### src/rtl/i3c_tx_serializer.sv
// I3C controller SDA transmit stage: serializes register-file bytes MSB first,
// or drives fixed/T-bit levels, advancing on SCL falling edges.
module i3c_tx_serializer #(
    parameter int   DATA_WIDTH = 8,
    parameter logic IDLE_SDA   = 1'b1
) (
    input  logic                  i_clk,
    input  logic                  i_rst_n,
    input  logic                  i_tx_en,
    input  logic [2:0]            i_tx_mode,
    input  logic [DATA_WIDTH-1:0] i_regf_data,
    input  logic                  i_scl_neg_edge,
    output logic                  o_sda,
    output logic                  o_tx_mode_done,
    output logic                  o_busy,
    output logic                  o_parity
);

    localparam int IDX_W = (DATA_WIDTH > 1) ? $clog2(DATA_WIDTH) : 1;
    localparam logic [IDX_W-1:0] IDX_MSB = IDX_W'(DATA_WIDTH - 1);

    typedef enum logic [1:0] {
        S_IDLE,
        S_LOAD,
        S_SHIFT,
        S_HOLD
    } state_t;

    localparam logic [2:0] MODE_ONE    = 3'b000;
    localparam logic [2:0] MODE_SERIAL = 3'b001;
    localparam logic [2:0] MODE_ZERO   = 3'b010;
    localparam logic [2:0] MODE_TBIT   = 3'b011;

    state_t                state_q,  state_d;
    logic                  sda_q,    sda_d;
    logic                  done_q,   done_d;
    logic                  busy_q,   busy_d;
    logic                  parity_q, parity_d;
    logic [IDX_W-1:0]      idx_q,    idx_d;
    logic [2:0]            mode_q,   mode_d;
    logic [DATA_WIDTH-1:0] shreg_q,  shreg_d;
    logic                  level;

    // Static SDA level for every non-serial mode; reserved modes idle high.
    always_comb begin
        level = 1'b1;
        case (mode_q)
            MODE_ONE:  level = 1'b1;
            MODE_ZERO: level = 1'b0;
            MODE_TBIT: level = parity_q;
            default:   level = 1'b1;
        endcase
    end

    always_comb begin
        // NOTE: every next-state value starts from its current register value so
        // no path through the case leaves a variable unassigned (no latches).
        state_d  = state_q;
        sda_d    = sda_q;
        done_d   = 1'b0;
        busy_d   = busy_q;
        parity_d = parity_q;
        idx_d    = idx_q;
        mode_d   = mode_q;
        shreg_d  = shreg_q;

        case (state_q)
            S_IDLE: begin
                if (i_tx_en) begin
                    mode_d  = i_tx_mode;
                    busy_d  = 1'b1;
                    state_d = S_LOAD;
                end
            end
            S_LOAD: begin
                if (mode_q == MODE_SERIAL) begin
                    shreg_d  = i_regf_data;
                    sda_d    = i_regf_data[DATA_WIDTH-1];
                    idx_d    = IDX_MSB;
                    parity_d = ~^i_regf_data;
                    state_d  = S_SHIFT;
                end else begin
                    sda_d   = level;
                    state_d = S_HOLD;
                end
            end
            S_SHIFT: begin
                if (i_scl_neg_edge) begin
                    if (idx_q == '0) begin
                        done_d  = 1'b1;
                        busy_d  = 1'b0;
                        state_d = S_IDLE;
                    end else begin
                        idx_d   = idx_q - IDX_W'(1);
                        shreg_d = shreg_q << 1;
                        sda_d   = shreg_q[DATA_WIDTH-2];
                    end
                end
            end
            S_HOLD: begin
                if (i_scl_neg_edge) begin
                    done_d  = 1'b1;
                    busy_d  = 1'b0;
                    state_d = S_IDLE;
                end
            end
            default: state_d = S_IDLE;
        endcase
    end

    // NOTE: state is updated with non-blocking assignments so every register
    // samples the pre-edge values computed above, independent of statement order.
    always_ff @(posedge i_clk) begin
        if (!i_rst_n) begin
            state_q  <= S_IDLE;
            sda_q    <= IDLE_SDA;
            done_q   <= 1'b0;
            busy_q   <= 1'b0;
            parity_q <= 1'b1;
            idx_q    <= IDX_MSB;
            mode_q   <= MODE_ONE;
            shreg_q  <= '0;
        end else begin
            state_q  <= state_d;
            sda_q    <= sda_d;
            done_q   <= done_d;
            busy_q   <= busy_d;
            parity_q <= parity_d;
            idx_q    <= idx_d;
            mode_q   <= mode_d;
            shreg_q  <= shreg_d;
        end
    end

    assign o_sda          = sda_q;
    assign o_tx_mode_done = done_q;
    assign o_busy         = busy_q;
    assign o_parity       = parity_q;

endmodule

### config.mk
export PLATFORM = ihp-sg13g2
export DESIGN_NAME = i3c_tx_serializer
export DESIGN_NICKNAME = d
export VERILOG_FILES = /design/src/rtl/i3c_tx_serializer.sv
export SDC_FILE = /design/constraint.sdc
export NUM_CORES = 1
export LEC_CHECK = 0
export BUFFER_PORTS_ARGS = -buffer_cell sg13g2_buf_2
export CAP_MARGIN = 25
export CORE_MARGIN = 24
export CORE_UTILIZATION = 35
export DETAILED_ROUTE_END_ITERATION = 16
export GPL_TIMING_DRIVEN = 0
export PLACE_DENSITY_LB_ADDON = 0.2
export SLEW_MARGIN = 10
export SYNTH_ARGS = -nofsm -noshare
export SYNTH_HDL_FRONTEND = slang
export SYNTH_SLANG_ARGS = --single-unit
### constraint.sdc
create_clock -name i_clk -period 2.1 [get_ports i_clk]
set_clock_uncertainty 0.15 [all_clocks]
set_input_delay 0.21 -clock i_clk [delete_from_list [all_inputs] [get_ports i_clk]]
set_output_delay 0.21 -clock i_clk [all_outputs]
set_load 0.02 [all_outputs]
# Yosys cells after proc, flatten, opt, wreduce, memory -nomap -nowiden
# Cells that the tools add are included.
[word_totals] regBits=19 input_bits=15 output_inout_bits=4
[classes] addsub=1 n_reduce_logical=11 eq_ne=12 muxes=28
[ops] cell="two-way mux 7 bit" n=3
[ops] cell="case mux 7 bit (2 select lines)" n=1
[ops] cell="inequality test 2 bit, second input constant" n=6
[ops] cell="two-way mux 1 bit" n=11
[ops] cell="two-way mux 3 bit" n=3
[ops] cell="two-way mux 2 bit" n=4
[ops] cell="case mux 2 bit (4 select lines)" n=1
[ops] cell="AND reduction 4 bit" n=2
[ops] cell="XNOR reduction 8 bit" n=1
[ops] cell="== test 3 x 2 -> 1 bit, second input constant" n=2
[ops] cell="case mux 1 bit (2 select lines)" n=3
[ops] cell="case mux 3 bit (2 select lines)" n=1
[ops] cell="AND reduction 5 bit" n=1
[ops] cell="== test 2 bit, second input constant" n=2
[ops] cell="AND reduction 2 bit" n=2
[ops] cell="== test 3 x 1 -> 1 bit, second input constant" n=1
[ops] cell="logical NOT 3 bit" n=1
[ops] cell="case mux 1 bit (3 select lines)" n=1
[ops] cell="AND reduction 3 bit" n=1
[ops] cell="nonzero test 3 bit" n=1
[ops] cell="subtractor 3 x 1 -> 3 bit, second input constant" n=1
[ops] cell="== test 2 x 1 -> 1 bit, second input constant" n=1
[ops] cell="logical NOT 2 bit" n=1
[ops] cell="nonzero test 2 bit" n=1

# Logic depth before layout (Yosys ltp)
# Gate-level depths: netlist of run 1.
[logic_depth] ltp_word=4 mapped_depth=6 ltp_nobuf=4

# Worst setup path after synthesis of run 1
# No wires, ideal clock.
[synth_path] kind="register -> register" start="register state_q[0]" end="register sda_q, in the netlist o_sda" setup_slack_ps=956 setup_time_ps=120 t_required_ps=1830 period_less_slack_ps=1144 t_arrival_ps=874 path_stages_with_launch=7 path_cell_list="dfrbpq_1 -> buf_8 -> nand3b_1 -> or2_1 -> buf_4 -> a221oi_1 -> nand3b_1"
[synth_via] elab_chain_len=3 word_cells_on_any_way=7 cone_classes="eq/ne (4); mux (1); reduce/logical (2)"
[synth_rtl] element="from (decl)" line_no="34" text="state_t state_q, state_d;"
[synth_rtl] element="from (signal assigned)" line_no="124" text="state_q <= state_d;"
[synth_rtl] element="== test 2 bit or == test 2 x 1 -> 1 bit (tied branches)" line_no="67" text="case (state_q)"
[synth_rtl] element="inequality test 2 bit (no line) or nonzero test 2 bit (tied branches)"
[synth_rtl] element="AND reduction 3 bit (no line)"
[synth_rtl] element="to (signal assigned)" line_no="116" text="sda_q <= IDLE_SDA;"
[synth_rtl] element="to (signal assigned)" line_no="125" text="sda_q <= sda_d;"
[synth_rtl] element="to (decl)" line_no="35" text="logic sda_q, sda_d;"
# Parallel ways exist; a longest one is shown, timed or not.
# A chain may end at the register's enable or synchronous reset.

# Worst setup path in the final report of run 1
[layout_path] start="register state_q[1]" end="register sda_q, in the netlist o_sda"
# Same word-level chain as after synthesis.

==> metrics.txt, run 1 <==
status=complete, no violations; Logic pwr share=13.9%; synth top area cells=dfrbpq_1, nor3_1, a221oi_1, xnor2_1, and2_1; Worst Hold Class=in -> reg; Final Cycle Share=73.5%; Final Core Density=46.4%; DRT iter0 DRCs=40; area grow syn2layout=21.7%; Pre-antenna DRT Iters=4; Vias=923; Slew HR=88.1%; largest net degree at the start of global routing=9; vias in the first global route=959; max-fanout violation count=0; worst r2r dst=o_sda; crit path kind=reg -> reg; syn_area_per_cell=16.7 sq um; Residual DRC=0; most frequent cells in the layout=dfrbpq_1, tiehi, buf_2; Port-buffer cells=18; synthesized instance count=115; Switching Fraction=18.9%; Final Max Slew Viols=0; CTS root buf=buf_4; Worst Hold Path EP=mode_q[2]; CTS clk-pin slew, worst paths=40 ps; Core Footprint=5030 sq um; sequential area share after synthesis=48.5%; post-DR wirelength/cell=22.2 microns; routability cong.=0.452; die span in y=122 microns; fin nets=179; Internal=649 uW; synthesized cell area=1920 sq um; number of antenna violations at the first check in global routing=0; Metal3 usage=5.58%; VDD IR-drop max=1780 uV; Overflow after GRT=0; hold path cells=3; Worst setup EP type=flip-flop; Critical Path RT=2030 ps; Rows=18; R2R cell count=8; Metal2 Resource Use GR=9.59%; Setup Fix Bufs, Post-CTS=0; layout cell share with drive strength beyond 1=17.2%; crit path DAT=1470 ps; cts hold-fix bufs=0; Synth top area share=48.5%; Tapcell Cnt=0; PwrDens=343 nW/um^2; mux cell area share after synthesis=0%; DRT Wirelength=3610 microns; crit-path max FO=8; Worst Setup Start Kind=flip-flop; Tot GR Track Use=3.67%; clk sink count=19; ANT nets after route=0; leakage=0.175 uW; Die X=122 microns; FF-to-FF setup slack=560 ps; xor/xnor cell area share of the yosys netlist=5.30%; Max-Cap Viols=0; clock share of power=21.8%; largest family of logic cells by synthesized area=simple AND/OR/NAND/NOR gates; antenna fix cells=0; Vias/cell=5.66; leading area contributor after synthesis=dfrbpq_1; first-pass GRT wire length=5750 microns; FMAX=648 MHz; maximum buffer depth of the clock tree=2; Worst Max-Slew Pin Slew=298 ps; final hold vios=0; H-tree level count=2; die area=14900 sq um; CTS Buf Count=5; grt Metal4 use=0%; IO Pins=19; Synth Register Bits=19; Reg-to-Reg Start=state_q[1]; Resize count post-CTS=0; clock latency on the worst-skew pair=190 ps; Yosys cell types=24; Initial Utilization=38.1%; Yosys Warn Count=1; Net Switching=151 uW; Final Setup Violations=0; TritonCTS clock tree=done; min-delay src=i_tx_mode[2]; simple-gate share of the synthesized area=29.6%; dpl hpwl=2790 microns; sequential fraction of design power=64.3%; fin crit period=1540 ps; Compound-Gate Fraction of Synth Area=11.9%; RSZ-0062 raised after global routing=no; ys flop type=dfrbpq_1; Setup TNS Final=0 ps; Top Usage Layer GRT=Metal2
==> logic make-up after synthesis <==
group,Yosys count
flops,19
buf+inv,6
compound gates,21
other cells,1
xor+xnor,7
simple gates,61
==> layout make-up <==
| type | instances | area, sq um |
|---|---|---|
| clock inverter | 1 | 5.44 |
| timing repair buffer | 24 | 207 |
| fill | 325 | 2700 |
| buffer | 5 | 76.2 |
| tie | 19 | 138 |
| inverter | 1 | 5.44 |
| sequential | 19 | 931 |
| multi-input combinational | 89 | 898 |
| clock buffer | 5 | 72.6 |
==> state kept, by name, indices dropped and copies added (netlist names) <==
register        flops
o_parity            1
shreg_q             7
o_busy              1
o_tx_mode_done      1
idx_q               3
o_sda               1
mode_q              3
state_q             2
==> worst max-delay path: stages, from the launching register on <==
cell	delay [ps]
dfrbpq_1	190
buf_8	70
buf_1	140
nand3b_1	230
or2_1	160
buf_4	80
buf_1	140
a221oi_1	170
nand3b_1	100
==> layer usage <==
| layer | share of wire [%] | routed length (microns) | up-vias |
|---|---|---|---|
| Metal2 | 56 | 2030 | 412 |
| Metal3 | 42 | 1530 | 12 |
| Metal4 | 1.4 | 49 | 0 |
| Metal5 | 0 | 0 | - |
| Metal1 | - | - | 499 |
==> cell usage after synthesis, types with 2 or more instances <==
cell and number:
buf_1 2, o21ai_1 6, nor3_1 16, nand2b_1 7, nor2_1 4, buf_8 2, nand2_1 5, a21oi_1 8
and2_1 9, dfrbpq_1 19, nand3b_1 4, xnor2_1 6, a221oi_1 7, nand3_1 8, or2_1 3
==> per-stage QoR <==
step           instances  setup WS (ps)  cell area [sq um]  hold slack (ps)  total power, uW
6_report             163            557               2330             38.9              801
4_1_cts              163            555               2330             28.7              810
2_1_floorplan        133            956               2050              125              597
5_1_grt              163            436               2330             41.7              836
3_5_place_dp         157            563               2260              145              632
3_3_place_gp         151            855               2210              138              627
==> power groups by stage <==
stage	registers (uW)	clock network, uW	logic (uW)
2_1_floorplan	521	0	75.4
3_3_place_gp	521	0	107
3_5_place_dp	521	0	111
4_1_cts	515	182	112
5_1_grt	517	194	125
6_report	515	174	111
==> worst max path at each step <==
stage                         startpoint     to  cells past startpoint  slack (ps)
after floorplan               state_q[0]  o_sda                      6         960
after global placement    i_scl_neg_edge  o_sda                      6         850
after detailed placement      state_q[1]  o_sda                      8         560
after CTS                     state_q[1]  o_sda                      8         550
after global routing          state_q[1]  o_sda                      8         440
final                         state_q[1]  o_sda                      8         560
(Power assumes the default switching activity.)
==> run 2: changes to the inputs <==
==> constraint.sdc (replaced) <==
create_clock -name i_clk -period 1.34 [get_ports i_clk]
set_clock_uncertainty 0.15 [all_clocks]
set_input_delay 0.134 -clock i_clk [delete_from_list [all_inputs] [get_ports i_clk]]
set_output_delay 0.134 -clock i_clk [all_outputs]
set_load 0.02 [all_outputs]
==> run 2 against run 1 <==
Compared with the run above: via count up 5.4%; die area did not move; worst hold slack better by 21 ps; first-iteration DRC count increased by 55%; non-clock buffer count rose by 10; cell count increased by 6.1%; global-route usage rose by 0.12 points; combinational power up 77%; critical path type unchanged; final area up 7.9%; register-to-register slack worse by 480 ps; wire length rose by 5.4%; largest power group unchanged; critical endpoint unchanged; sequential cell count stayed put.
==> metrics.txt, run 2 (same netlist as run 1, synthesis figures left out) <==
crit path kind=reg -> reg; clock latency on the worst-skew pair=190 ps (about the same); Largest stage delay, worst path=290 ps (+60 ps); Fill cells=314 (-3.4%); Rows=18 (unchanged); Worst setup EP type=flip-flop; routability cong.=0.452 (unchanged); fin nets=189 (+5.6%); die span in y=122 microns (unchanged); largest net degree at the start of global routing=9 (unchanged); area post-placement=2260 sq um (unchanged); DR WL Metal4=64 microns (+31%); maximum buffer depth of the clock tree=2 (unchanged); R2R cell count=6 (-2); Buf/Inv on CP=2 (-2); number of antenna violations at the first check in global routing=0 (unchanged); Max-Cap Viols=0 (unchanged); Overflow after GRT=0 (unchanged); biggest regs=shreg_q: 7 flops, idx_q: 3 flops, mode_q: 3 flops; Tapcell Cnt=0 (unchanged); pre-CTS setup slack=-197 ps (-760 ps); FF-to-FF setup slack=70 ps (-480 ps); crit-path max FO=8 (unchanged); H-tree level count=2 (unchanged); CTS clk-pin slew, worst paths=40 ps (about the same); dpl cells=157 (unchanged); Worst Max-Slew Pin Slew=312 ps (+13.3 ps); Pre-antenna DRT Iters=4 (unchanged); crit path DAT=1190 ps (-280 ps); Worst Hold Path EP=shreg_q[4]; VDD IR-drop max=2840 uV (+60%); Final Cycle Share=94.6% (+21 points); Port-buffer cells=18 (unchanged); Die X=122 microns (unchanged); final hold vios=0 (unchanged); clk sink count=19 (unchanged); TritonCTS clock tree=done; layout cell share with drive strength beyond 1=21.4% (+4.2 points); CTS Buf Count=5 (unchanged); fin crit period=1270 ps (-276 ps); worst r2r dst=o_sda; post-DR wirelength/cell=22.0 microns (-0.70%); leakage=0.167 uW (-4.4%); hold path cells=4 (+1); DRT iter0 DRCs=62 (+55%); antenna fix cells=0 (unchanged); Critical Path RT=1270 ps (-760 ps); die area=14900 sq um (unchanged); Core Footprint=5030 sq um (unchanged); max-fanout violation count=0 (unchanged); FMAX=789 MHz (+22%); worst setup margin=72.6 ps (-484 ps); Largest register FFs=7 (unchanged); Finished Cell Area=2520 sq um (+7.9%); area grow syn2layout=31.3%; RSZ-0062 raised after global routing=no; crit-path leading delay family=simple AND/OR/NAND/NOR gates; Final Max Slew Viols=0 (unchanged); DRT Wirelength=3810 microns (+5.4%); dpl hpwl=2790 microns (unchanged); Final Setup Violations=0 (unchanged); vias in the first global route=1000 (+4.3%); IO Pins=19 (unchanged); min-delay src=i_regf_data[4]; Setup TNS Final=0 ps (unchanged); Initial Utilization=38.1% (unchanged); Worst path depth=6 (-2); Reg-to-Reg Start=state_q[1]; Slowest cell on crit path=nor2b_1; Tot GR Track Use=3.79% (+0.12 points); WL Metal3=1590 microns (+3.7%); PwrDens=508 nW/um^2 (+48%); Worst Setup Start Kind=flip-flop; first-pass GRT wire length=5940 microns (+3.3%); Metal2 Routed Length=2150 microns (+6.1%); Vias/cell=5.62 (-0.68%); Worst Hold Class=in -> reg; Vias=973 (+5.4%); Most flops, register=shreg_q; ANT nets after route=0 (unchanged); Residual DRC=0 (unchanged); CTS root buf=buf_4; Non-Filler Instances=173 (+6.1%); most frequent cells in the layout=buf_2, tiehi, dfrbpq_1; critical path cell sequence=buf_8, buf_4, nor2b_1, nor3_1, a221oi_1, nand3b_1; Slew HR=87.6% (-0.53 points); status=complete, no violations
==> run 2: cell types whose count changed in the layout (fill, tap and decap cells not counted) <==
cell,change
buf_1,-2
buf_2,+1
buf_4,+4
buf_8,+1
dfrbpq_1,-2
dfrbpq_2,+2
dlygate4sd3_1,+6
nor3_1,-1
nor3_2,+1
==> run 2: cell type report <==
| class | instances | area (sq um) | share of cell area [%] |
|---|---|---|---|
| Clock inverter | 1 | 5.44 | 0.216 |
| Tie cell | 19 | 138 | 5.48 |
| Sequential cell | 19 | 934 | 37.1 |
| Multi-Input combinational cell | 89 | 905 | 36.0 |
| Clock buffer | 5 | 72.6 | 2.88 |
| Timing Repair Buffer | 34 | 379 | 15.1 |
| Inverter | 1 | 5.44 | 0.216 |
| Buffer | 5 | 78.0 | 3.10 |
==> run 2: what timing repair did <==
action,4_1_cts,5_1_grt
pin swaps,1,6
cloned,0,0
gates resized for setup,4,8
setup endpoints to repair,9,9
endpoints found under the hold margin,9,0
setup buffers,2,2
hold buffers,6,0
==> run 2: how the worst max path moves through the flow <==
stage,endpoint,from
after global placement,shreg_q[5],state_q[0]
after global routing,o_sda,state_q[1]
after floorplan,o_sda,state_q[0]
after detailed placement,o_sda,state_q[1]
final,o_sda,state_q[1]
after CTS,shreg_q[6],state_q[0]
==> run 2: worst reg2reg max path, stage delays in order (launching register included) <==
cell	delay, ps
dfrbpq_2	190
buf_8	70
buf_4	100
nor2b_1	290
nor3_1	110
a221oi_1	160
nand3b_1	100
==> run 2: layer usage <==
layer | vias to the layer above | part of all wire [%] | global-route usage [%]
Metal5 | - | 0 | 0
Metal4 | 0 | 1.7 | 0
Metal3 | 15 | 42 | 5.68
Metal2 | 438 | 57 | 10.0
Metal1 | 520 | - | -
==> run 2: through the flow <==
| step | hold WS [ps] | power [uW] | utilization, % |
|---|---|---|---|
| 5_1_grt | 58.6 | 1330 | 50.1 |
| 3_5_place_dp | 145 | 991 | 44.8 |
| 2_1_floorplan | 49.4 | 935 | - |
| 4_1_cts | 45.7 | 1280 | 48.8 |
| 3_3_place_gp | 138 | 983 | 44.0 |
| 6_report | 59.9 | 1280 | 50.1 |
==> run 2: report_power, final <==
group	internal, uW	switching, uW
logic	103	93.9
registers	795	14.7
clock network	139	132
total	1040	241
